<file path="src/rtl/ctrl_pkg.sv">
// ctrl_pkg: shared definitions for the pipelined control unit.
//   - opcode encodings recognised by the decoder
//   - widths of the EX / M / WB control bundles
//   - bit positions of every control signal inside its bundle
//   - decoder result structure and a small bundle helper
package ctrl_pkg;

    localparam int OPC_W = 6;

    localparam logic [OPC_W-1:0] OP_R    = 6'b000000;
    localparam logic [OPC_W-1:0] OP_LW   = 6'b100011;
    localparam logic [OPC_W-1:0] OP_SW   = 6'b101011;
    localparam logic [OPC_W-1:0] OP_BEQ  = 6'b000100;
    localparam logic [OPC_W-1:0] OP_ADDI = 6'b001000;

    localparam int EX_W = 4;
    localparam int M_W  = 3;
    localparam int WB_W = 2;

    // EX bundle: {RegDst, ALUOp[1:0], ALUSrc}
    localparam int EX_REGDST   = 3;
    localparam int EX_ALUOP_HI = 2;
    localparam int EX_ALUOP_LO = 1;
    localparam int EX_ALUSRC   = 0;

    // M bundle: {Branch, MemRead, MemWrite}
    localparam int M_BRANCH   = 2;
    localparam int M_MEMREAD  = 1;
    localparam int M_MEMWRITE = 0;

    // WB bundle: {RegWrite, MemtoReg}
    localparam int WB_REGWRITE = 1;
    localparam int WB_MEMTOREG = 0;

    typedef struct packed {
        logic [EX_W-1:0] ex;
        logic [M_W-1:0]  m;
        logic [WB_W-1:0] wb;
        logic            illegal;
        logic            uses_rt;   // rt is read as a source operand
    } dec_t;

    function automatic logic is_load(input logic [M_W-1:0] m);
        return m[M_MEMREAD];
    endfunction

endpackage

</file>
<file path="src/rtl/ctrl_pipe_if.sv">
// ctrl_pipe_if: ID-stage request and pipeline control outputs of ctrl_pipe.
//   master (ID stage / driver): id_valid, opcode, id_rs, id_rt, hold, flush
//   slave  (ctrl_pipe)        : stall_if_id, ex_ctrl, ex_illegal, mem_ctrl, wb_ctrl
interface ctrl_pipe_if #(
    parameter int REG_AW = 5
);
    import ctrl_pkg::*;

    logic              id_valid;
    logic [OPC_W-1:0]  opcode;
    logic [REG_AW-1:0] id_rs;
    logic [REG_AW-1:0] id_rt;
    logic              hold;
    logic              flush;

    logic              stall_if_id;
    logic [EX_W-1:0]   ex_ctrl;
    logic              ex_illegal;
    logic [M_W-1:0]    mem_ctrl;
    logic [WB_W-1:0]   wb_ctrl;

    modport master (
        output id_valid, opcode, id_rs, id_rt, hold, flush,
        input  stall_if_id, ex_ctrl, ex_illegal, mem_ctrl, wb_ctrl
    );

    modport slave (
        input  id_valid, opcode, id_rs, id_rt, hold, flush,
        output stall_if_id, ex_ctrl, ex_illegal, mem_ctrl, wb_ctrl
    );
endinterface

</file>
<file path="src/rtl/ctrl_decode.sv">
// ctrl_decode: combinational opcode decoder.
//   opcode : ID-stage opcode
//   dec    : EX/M/WB bundles, illegal flag and uses_rt for the hazard check
//   EXT_OPS: 1 also accepts addi, 0 treats addi as illegal
module ctrl_decode
    import ctrl_pkg::*;
#(
    parameter bit EXT_OPS = 1'b1
) (
    input  logic [OPC_W-1:0] opcode,
    output dec_t             dec
);

    always_comb begin
        // NOTE: defaults come first so every field is written on every path;
        // a field left unassigned on some path would infer a latch.
        dec         = '0;
        dec.illegal = 1'b1;
        case (opcode)
            OP_R: begin
                dec.ex[EX_REGDST]   = 1'b1;
                dec.ex[EX_ALUOP_HI] = 1'b1;
                dec.wb[WB_REGWRITE] = 1'b1;
                dec.uses_rt         = 1'b1;
                dec.illegal         = 1'b0;
            end
            OP_LW: begin
                dec.ex[EX_ALUSRC]   = 1'b1;
                dec.m[M_MEMREAD]    = 1'b1;
                dec.wb[WB_REGWRITE] = 1'b1;
                dec.wb[WB_MEMTOREG] = 1'b1;
                dec.illegal         = 1'b0;
            end
            OP_SW: begin
                dec.ex[EX_ALUSRC]   = 1'b1;
                dec.m[M_MEMWRITE]   = 1'b1;
                dec.uses_rt         = 1'b1;
                dec.illegal         = 1'b0;
            end
            OP_BEQ: begin
                dec.ex[EX_ALUOP_LO] = 1'b1;
                dec.m[M_BRANCH]     = 1'b1;
                dec.uses_rt         = 1'b1;
                dec.illegal         = 1'b0;
            end
            OP_ADDI: begin
                // rt is the destination of addi, never a source
                if (EXT_OPS) begin
                    dec.ex[EX_ALUSRC]   = 1'b1;
                    dec.wb[WB_REGWRITE] = 1'b1;
                    dec.illegal         = 1'b0;
                end
            end
            default: ;
        endcase
    end

endmodule

</file>
<file path="src/rtl/ctrl_pipe.sv">
// ctrl_pipe: pipelined control unit sitting at the ID/EX boundary.
//   clk, rst : rising-edge clock, synchronous active-high reset
//   bus      : ctrl_pipe_if.slave
//              in : id_valid, opcode, id_rs, id_rt, hold, flush
//              out: stall_if_id (combinational load-use stall),
//                   ex_ctrl / ex_illegal (ID/EX), mem_ctrl (MEM1), wb_ctrl (MEM/WB)
// Stage order: ID/EX -> MEM1 .. MEM<MEM_LAT> -> MEM/WB. hold freezes all of them;
// a bubble (flush, load-use stall or invalid ID slot) loads zeros into ID/EX only.
module ctrl_pipe
    import ctrl_pkg::*;
#(
    parameter int REG_AW  = 5,
    parameter int MEM_LAT = 1,
    parameter bit EXT_OPS = 1'b1
) (
    input  logic       clk,
    input  logic       rst,
    ctrl_pipe_if.slave bus
);

    dec_t dec;

    ctrl_decode #(.EXT_OPS(EXT_OPS)) u_decode (
        .opcode (bus.opcode),
        .dec    (dec)
    );

    // Producer that must stall an ID consumer: a load with a non-$0
    // destination that matches rs, or rt when the consumer reads rt.
    function automatic logic load_use(
        input logic [M_W-1:0]    m,
        input logic [REG_AW-1:0] dst,
        input logic [REG_AW-1:0] rs,
        input logic [REG_AW-1:0] rt,
        input logic              uses_rt
    );
        return is_load(m) && (dst != '0) && ((dst == rs) || (uses_rt && (dst == rt)));
    endfunction

    // ---------------------------------------------------------------- ID/EX
    logic [EX_W-1:0]   idex_ex_q, idex_ex_d;
    logic [M_W-1:0]    idex_m_q, idex_m_d;
    logic [WB_W-1:0]   idex_wb_q, idex_wb_d;
    logic              idex_ill_q, idex_ill_d;
    logic [REG_AW-1:0] idex_rt_q, idex_rt_d;

    logic stall;
    logic bubble;

    // Hazard taps: slot 0 is ID/EX, slot k is MEMk (k = 1 .. MEM_LAT-1).
    // The last MEM stage is never a tap: its load data is already forwardable.
    logic [MEM_LAT-1:0][M_W-1:0]    chk_m;
    logic [MEM_LAT-1:0][REG_AW-1:0] chk_rt;
    logic [MEM_LAT-1:0]             hit;

    // WB chain: slot 0 is ID/EX, slot i+1 is the output of MEM stage i.
    logic [MEM_LAT:0][WB_W-1:0] wb_chain;

    assign chk_m[0]    = idex_m_q;
    assign chk_rt[0]   = idex_rt_q;
    assign wb_chain[0] = idex_wb_q;

    for (genvar k = 0; k < MEM_LAT; k++) begin : g_hit
        assign hit[k] = load_use(chk_m[k], chk_rt[k], bus.id_rs, bus.id_rt, dec.uses_rt);
    end

    // A flushed or empty ID slot never stalls, so flush+hazard yields one bubble.
    assign stall  = !rst && bus.id_valid && !bus.flush && (|hit);
    assign bubble = bus.flush || stall || !bus.id_valid;

    always_comb begin
        idex_ex_d  = '0;
        idex_m_d   = '0;
        idex_wb_d  = '0;
        idex_ill_d = 1'b0;
        idex_rt_d  = '0;
        if (!bubble) begin
            idex_ex_d  = dec.ex;
            idex_m_d   = dec.m;
            idex_wb_d  = dec.wb;
            idex_ill_d = dec.illegal;
            idex_rt_d  = bus.id_rt;
        end
    end

    always_ff @(posedge clk) begin
        // NOTE: state registers use non-blocking assignment so every flop
        // samples the pre-edge value of its neighbours regardless of block order.
        if (rst) begin
            idex_ex_q  <= '0;
            idex_m_q   <= '0;
            idex_wb_q  <= '0;
            idex_ill_q <= 1'b0;
            idex_rt_q  <= '0;
        end else if (!bus.hold) begin
            idex_ex_q  <= idex_ex_d;
            idex_m_q   <= idex_m_d;
            idex_wb_q  <= idex_wb_d;
            idex_ill_q <= idex_ill_d;
            idex_rt_q  <= idex_rt_d;
        end
    end

    // ------------------------------------------------------------ MEM stages
    // Every stage carries wb. m and dst_rt are kept in the stages that feed a
    // hazard tap (all but the last); the first stage also drives mem_ctrl.
    for (genvar i = 0; i < MEM_LAT; i++) begin : g_mem
        logic [WB_W-1:0] wb_q;

        always_ff @(posedge clk) begin
            // NOTE: every pipeline stage is cleared on reset -- these are control
            // flops, not storage, and a surviving bundle would fire a write later.
            if (rst) begin
                wb_q <= '0;
            end else if (!bus.hold) begin
                wb_q <= wb_chain[i];
            end
        end
        assign wb_chain[i+1] = wb_q;

        if (i < MEM_LAT - 1) begin : g_tap
            logic [M_W-1:0]    m_q;
            logic [REG_AW-1:0] rt_q;

            always_ff @(posedge clk) begin
                if (rst) begin
                    m_q  <= '0;
                    rt_q <= '0;
                end else if (!bus.hold) begin
                    m_q  <= chk_m[i];
                    rt_q <= chk_rt[i];
                end
            end
            assign chk_m[i+1]  = m_q;
            assign chk_rt[i+1] = rt_q;
        end
    end

    logic [M_W-1:0] mem1_m;

    if (MEM_LAT == 1) begin : g_m_single
        // Single MEM stage: it is not a tap, so its M bundle lives here.
        logic [M_W-1:0] m_q;

        always_ff @(posedge clk) begin
            if (rst) begin
                m_q <= '0;
            end else if (!bus.hold) begin
                m_q <= idex_m_q;
            end
        end
        assign mem1_m = m_q;
    end else begin : g_m_multi
        assign mem1_m = chk_m[1];
    end

    // ---------------------------------------------------------------- MEM/WB
    logic [WB_W-1:0] memwb_wb_q;

    always_ff @(posedge clk) begin
        if (rst) begin
            memwb_wb_q <= '0;
        end else if (!bus.hold) begin
            memwb_wb_q <= wb_chain[MEM_LAT];
        end
    end

    // --------------------------------------------------------------- outputs
    assign bus.stall_if_id = stall;
    assign bus.ex_ctrl     = idex_ex_q;
    assign bus.ex_illegal  = idex_ill_q;
    assign bus.mem_ctrl    = mem1_m;
    assign bus.wb_ctrl     = memwb_wb_q;

endmodule

</file>
<file path="src/flat_wrapper.sv">
// flat-port wrapper written by rule: the top's interface ports become plain ports
module ctrl_pipe_flat import ctrl_pkg::*;
#(
    parameter int REG_AW  = 5,
    parameter int MEM_LAT = 1,
    parameter bit EXT_OPS = 1'b1
)
  (clk, rst, bus_id_valid, bus_opcode, bus_id_rs, bus_id_rt, bus_hold, bus_flush, bus_stall_if_id, bus_ex_ctrl, bus_ex_illegal, bus_mem_ctrl, bus_wb_ctrl);
  ctrl_pipe_if #(.REG_AW(REG_AW)) bus_i ();
  input  logic clk;
  input  logic rst;
  input wire logic [$bits(bus_i.id_valid)-1:0] bus_id_valid;
  input wire logic [$bits(bus_i.opcode)-1:0] bus_opcode;
  input wire logic [$bits(bus_i.id_rs)-1:0] bus_id_rs;
  input wire logic [$bits(bus_i.id_rt)-1:0] bus_id_rt;
  input wire logic [$bits(bus_i.hold)-1:0] bus_hold;
  input wire logic [$bits(bus_i.flush)-1:0] bus_flush;
  output wire logic [$bits(bus_i.stall_if_id)-1:0] bus_stall_if_id;
  output wire logic [$bits(bus_i.ex_ctrl)-1:0] bus_ex_ctrl;
  output wire logic [$bits(bus_i.ex_illegal)-1:0] bus_ex_illegal;
  output wire logic [$bits(bus_i.mem_ctrl)-1:0] bus_mem_ctrl;
  output wire logic [$bits(bus_i.wb_ctrl)-1:0] bus_wb_ctrl;
  assign bus_i.id_valid = bus_id_valid;
  assign bus_i.opcode = bus_opcode;
  assign bus_i.id_rs = bus_id_rs;
  assign bus_i.id_rt = bus_id_rt;
  assign bus_i.hold = bus_hold;
  assign bus_i.flush = bus_flush;
  assign bus_stall_if_id = bus_i.stall_if_id;
  assign bus_ex_ctrl = bus_i.ex_ctrl;
  assign bus_ex_illegal = bus_i.ex_illegal;
  assign bus_mem_ctrl = bus_i.mem_ctrl;
  assign bus_wb_ctrl = bus_i.wb_ctrl;
  ctrl_pipe #(.REG_AW(REG_AW), .MEM_LAT(MEM_LAT), .EXT_OPS(EXT_OPS)) u_core (.clk(clk), .rst(rst), .bus(bus_i));
endmodule
</file>
<file path="config.mk">
export PLATFORM = asap7
export DESIGN_NAME = ctrl_pipe_flat
export DESIGN_NICKNAME = d
export VERILOG_FILES = /design/src/rtl/ctrl_pkg.sv /design/src/rtl/ctrl_pipe_if.sv /design/src/rtl/ctrl_decode.sv /design/src/rtl/ctrl_pipe.sv /design/src/flat_wrapper.sv
export SDC_FILE = /design/constraint.sdc
export NUM_CORES = 1
export LEC_CHECK = 0
export ABC_AREA = 0
export BUFFER_PORTS_ARGS = -buffer_cell BUFx2_ASAP7_75t_R
export CORE_ASPECT_RATIO = 1.4
export CORE_MARGIN = 1
export CORE_UTILIZATION = 35
export CORNER = BC
export CTS_CLUSTER_DIAMETER = 5
export CTS_CLUSTER_SIZE = 20
export DETAILED_ROUTE_END_ITERATION = 10
export PLACE_DENSITY_LB_ADDON = 0.3
export SYNTH_ARGS = -nofsm -noshare
export SYNTH_HDL_FRONTEND = slang
export SYNTH_HIERARCHICAL = 1
export SYNTH_MINIMUM_KEEP_SIZE = 0
export SYNTH_SLANG_ARGS = --single-unit
</file>
<file path="constraint.sdc">
# times in ps, capacitances in fF
create_clock -name clk -period 320 [get_ports clk]
set_input_delay 96 -clock clk [delete_from_list [all_inputs] [get_ports clk]]
set_output_delay 96 -clock clk [all_outputs]
set_load 0.5 [all_outputs]
</file>
==> results.json <==
{
  "gr-total-overflow": 0,
  "ys_ff_latch": 22,
  "grt_max_degree": 27,
  "cts_buffers": 3,
  "dieArea_um2": 88.5,
  "hold_path_class": "reg2reg",
  "synthesis.nets": 179,
  "cts_tree": "done",
  "reg2reg_slack_ps": 136,
  "cts.sinks": 22,
  "num_io_pins": 32,
  "grt_pass1_wl_um": 643,
  "fmax_ghz": 3.21,
  "synth_area_um2": 19.1,
  "max-clock-path-buffers": 2,
  "cts.reportedPaths.clkPinSlew_ps": 27,
  "status": "finished, final reports clean",
  "max-cap-violations": 0,
  "clock_skew_ps": 2.62,
  "synthDistinctLibCells": 23,
  "synthTopCellsByCount": "INVx1, DFFHQNx1, AND4x1",
  "yosys.cell_count.top_type": "INVx1",
  "grt_pass1_vias": 1486,
  "avgSynthCellArea_um2": 0.121,
  "num_rows": 32,
  "leakagePower_nw": 14.4,
  "clk_latency_ps": 35,
  "max-vdd-ir-drop_uv": 1670,
  "critical_path_required_ps": 224,
  "fp.coreArea_um2": 53.7,
  "gp_congestion": 0.521,
  "use_m3": 0.119,
  "netlist_instances": 158,
  "start_util": 0.356,
  "drt_iter0_markers": 40,
  "period_share": 0.972,
  "synth_top_area_frac": 0.336,
  "cpPeakStageDelay_ps": 25,
  "critical_path_class": "in2out",
  "post_cts.repair.setup_buffers": 0,
  "drt_wl_total_um": 386,
  "post-dp-hpwl_um": 277,
  "root_buffer": "BUFx2",
  "period_needed_ps": 311,
  "total_power_uw": 193,
  "finalMaxSlewViolations": 0,
  "h-tree-depth": 1,
  "cp_cell_sequence": "BUFx2 -> OR3x2 -> OR2x2 -> AOI21x1 -> OA211x2 -> AOI21x1 -> NOR2x1 -> BUFx2",
  "yosys.area.top_type": "DFFHQNx1",
  "syn_to_final_growth_pct": 18.9,
  "final_util": 0.423,
  "num-nets-final": 207,
  "setup_viol": 0,
  "worstMarginPinSlew_ps": 92.5,
  "ys_seq_area_frac": 0.336,
  "wl_per_cell_um": 1.56,
  "via_count": 1485,
  "crit_path_start_kind": "input port",
  "synth_area_leaders": "DFFHQNx1, AO32x1, AND4x1, XOR2x2, INVx1",
  "fillers": 291,
  "cp_max_fo": 2,
  "vias_per_cell": 5.99,
  "drc": 0,
  "grt_util_all_layers": 0.0567,
  "ys_warn_count": 34,
  "rsz0062_at_grt": "false",
  "place.port_buffers": 31,
  "ctsResizeCount": 0,
  "slew_headroom": 0.711,
  "ant_nets": 0,
  "tns_ps": 0,
  "arrival_ps": 215,
  "ys.flop_type": "DFFHQNx1",
  "die_h_um": 10.7,
  "crit_path_end_kind": "output pin",
  "ctsHoldBuffers": 0,
  "powerDensity_mw_per_mm2": 8510,
  "slowest_stage": "OR3x2",
  "diodes": 0,
  "firstDrtPassIters": 2,
  "m2_usage": 0.117,
  "m4_usage": 0.0146,
  "grt_busiest_layer": "M3",
  "timing.final.hold_violations": 0,
  "async_flop_share": 0,
  "drive_above_1_share": 0.397,
  "die_w_um": 8.24
}
final cells by class:
type,count,area (um^2),share of cell area
multi-input cells,92,10.1,0.445
well taps,64,1.87,0.0822
clock buffers,3,0.219,0.00963
inverters,31,1.40,0.0616
flip-flops and latches,22,6.42,0.282
repair buffers,36,2.70,0.119
cells by family (layout without fill, tap and decap cells):
group                  Yosys count  after routing  share of synthesized area
flip-flops                      22             22                      0.336
AND/OR/NAND/NOR                 39             39                      0.204
AO/OA/AOI/OAI                   44             44                      0.250
XOR/XNOR                         9              9                     0.0756
buffers and inverters           44             70                      0.134
report_power, final:
group	switching (mW)	total [mW]	internal, mW	leakage (nW)
Clock	0.0310	0.0439	0.0129	0.130
Sequential	0.00267	0.110	0.107	3.60
Combinational	0.0192	0.0397	0.0205	10.6
worst paths after layout:
path	from	endpoint	cells past startpoint
hold reg to reg	u_core/idex_wb_q[1]	u_core/g_mem[0].wb_q[1]	2
setup reg to reg	u_core/chk_rt[1]	u_core/chk_m[2]	5
setup / recovery	bus_opcode[5]	bus_stall_if_id	8
hold / removal	u_core/idex_wb_q[1]	u_core/g_mem[0].wb_q[1]	2
per-stage QoR:
stage	instances	worst slack, ps	cell area, um^2	hold slack, ps
3_5_place_dp	245	9.45	22.5	50.9
3_3_place_gp	245	10.1	22.5	50.6
6_report	248	8.91	22.7	52.0
2_1_floorplan	158	5.51	19.1	50.0
5_1_grt	248	2.68	22.7	53.3
4_1_cts	248	9.09	22.7	51.9
registers in the layout, indices dropped and copies added, names as in the netlist:
name	cells
u_core/chk_rt	5
u_core/bus.ex_ctrl	4
u_core/bus.mem_ctrl	3
u_core/chk_m	3
u_core/bus.wb_ctrl	2
u_core/g_mem.wb_q	2
u_core/idex_wb_q	2
u_core/bus.ex_illegal	1
metal layers:
metal / share of wire / routed length, um
M2: 0.37 / 144
M3: 0.51 / 197
M4: 0.073 / 28
M5: 0.039 / 15
M6: 0 / 0
M7: 0 / 0
worst max-delay path: cells and delay by family:
| kind | cells | cell delay, ps |
|---|---|---|
| and+or+nand+nor | 3 | 52 |
| buffers and inverters | 2 | 26 |
| AOI/OAI and AO/OA | 3 | 40 |
placed cells by master, fill, tap and decap left out, drive strengths merged:
| master | synthesis | final |
|---|---|---|
| XOR2 | 9 | 9 |
| OR2 | 2 | 2 |
| AND3 | 2 | 2 |
| OR5 | 1 | 1 |
| OR3 | 2 | 2 |
| OAI21 | 2 | 2 |
| AO21 | 17 | 17 |
| AOI21 | 2 | 2 |
| AND4 | 16 | 16 |
| NAND2 | 7 | 7 |
| NAND3 | 1 | 1 |
| INV | 31 | 31 |
| DFFHQN | 22 | 22 |
| OA211 | 8 | 8 |
| BUF | 13 | 39 |
| AND5 | 2 | 2 |
| OR4 | 4 | 4 |
| AO32 | 15 | 15 |
| NOR2 | 2 | 2 |
(Power assumes the default switching activity.)
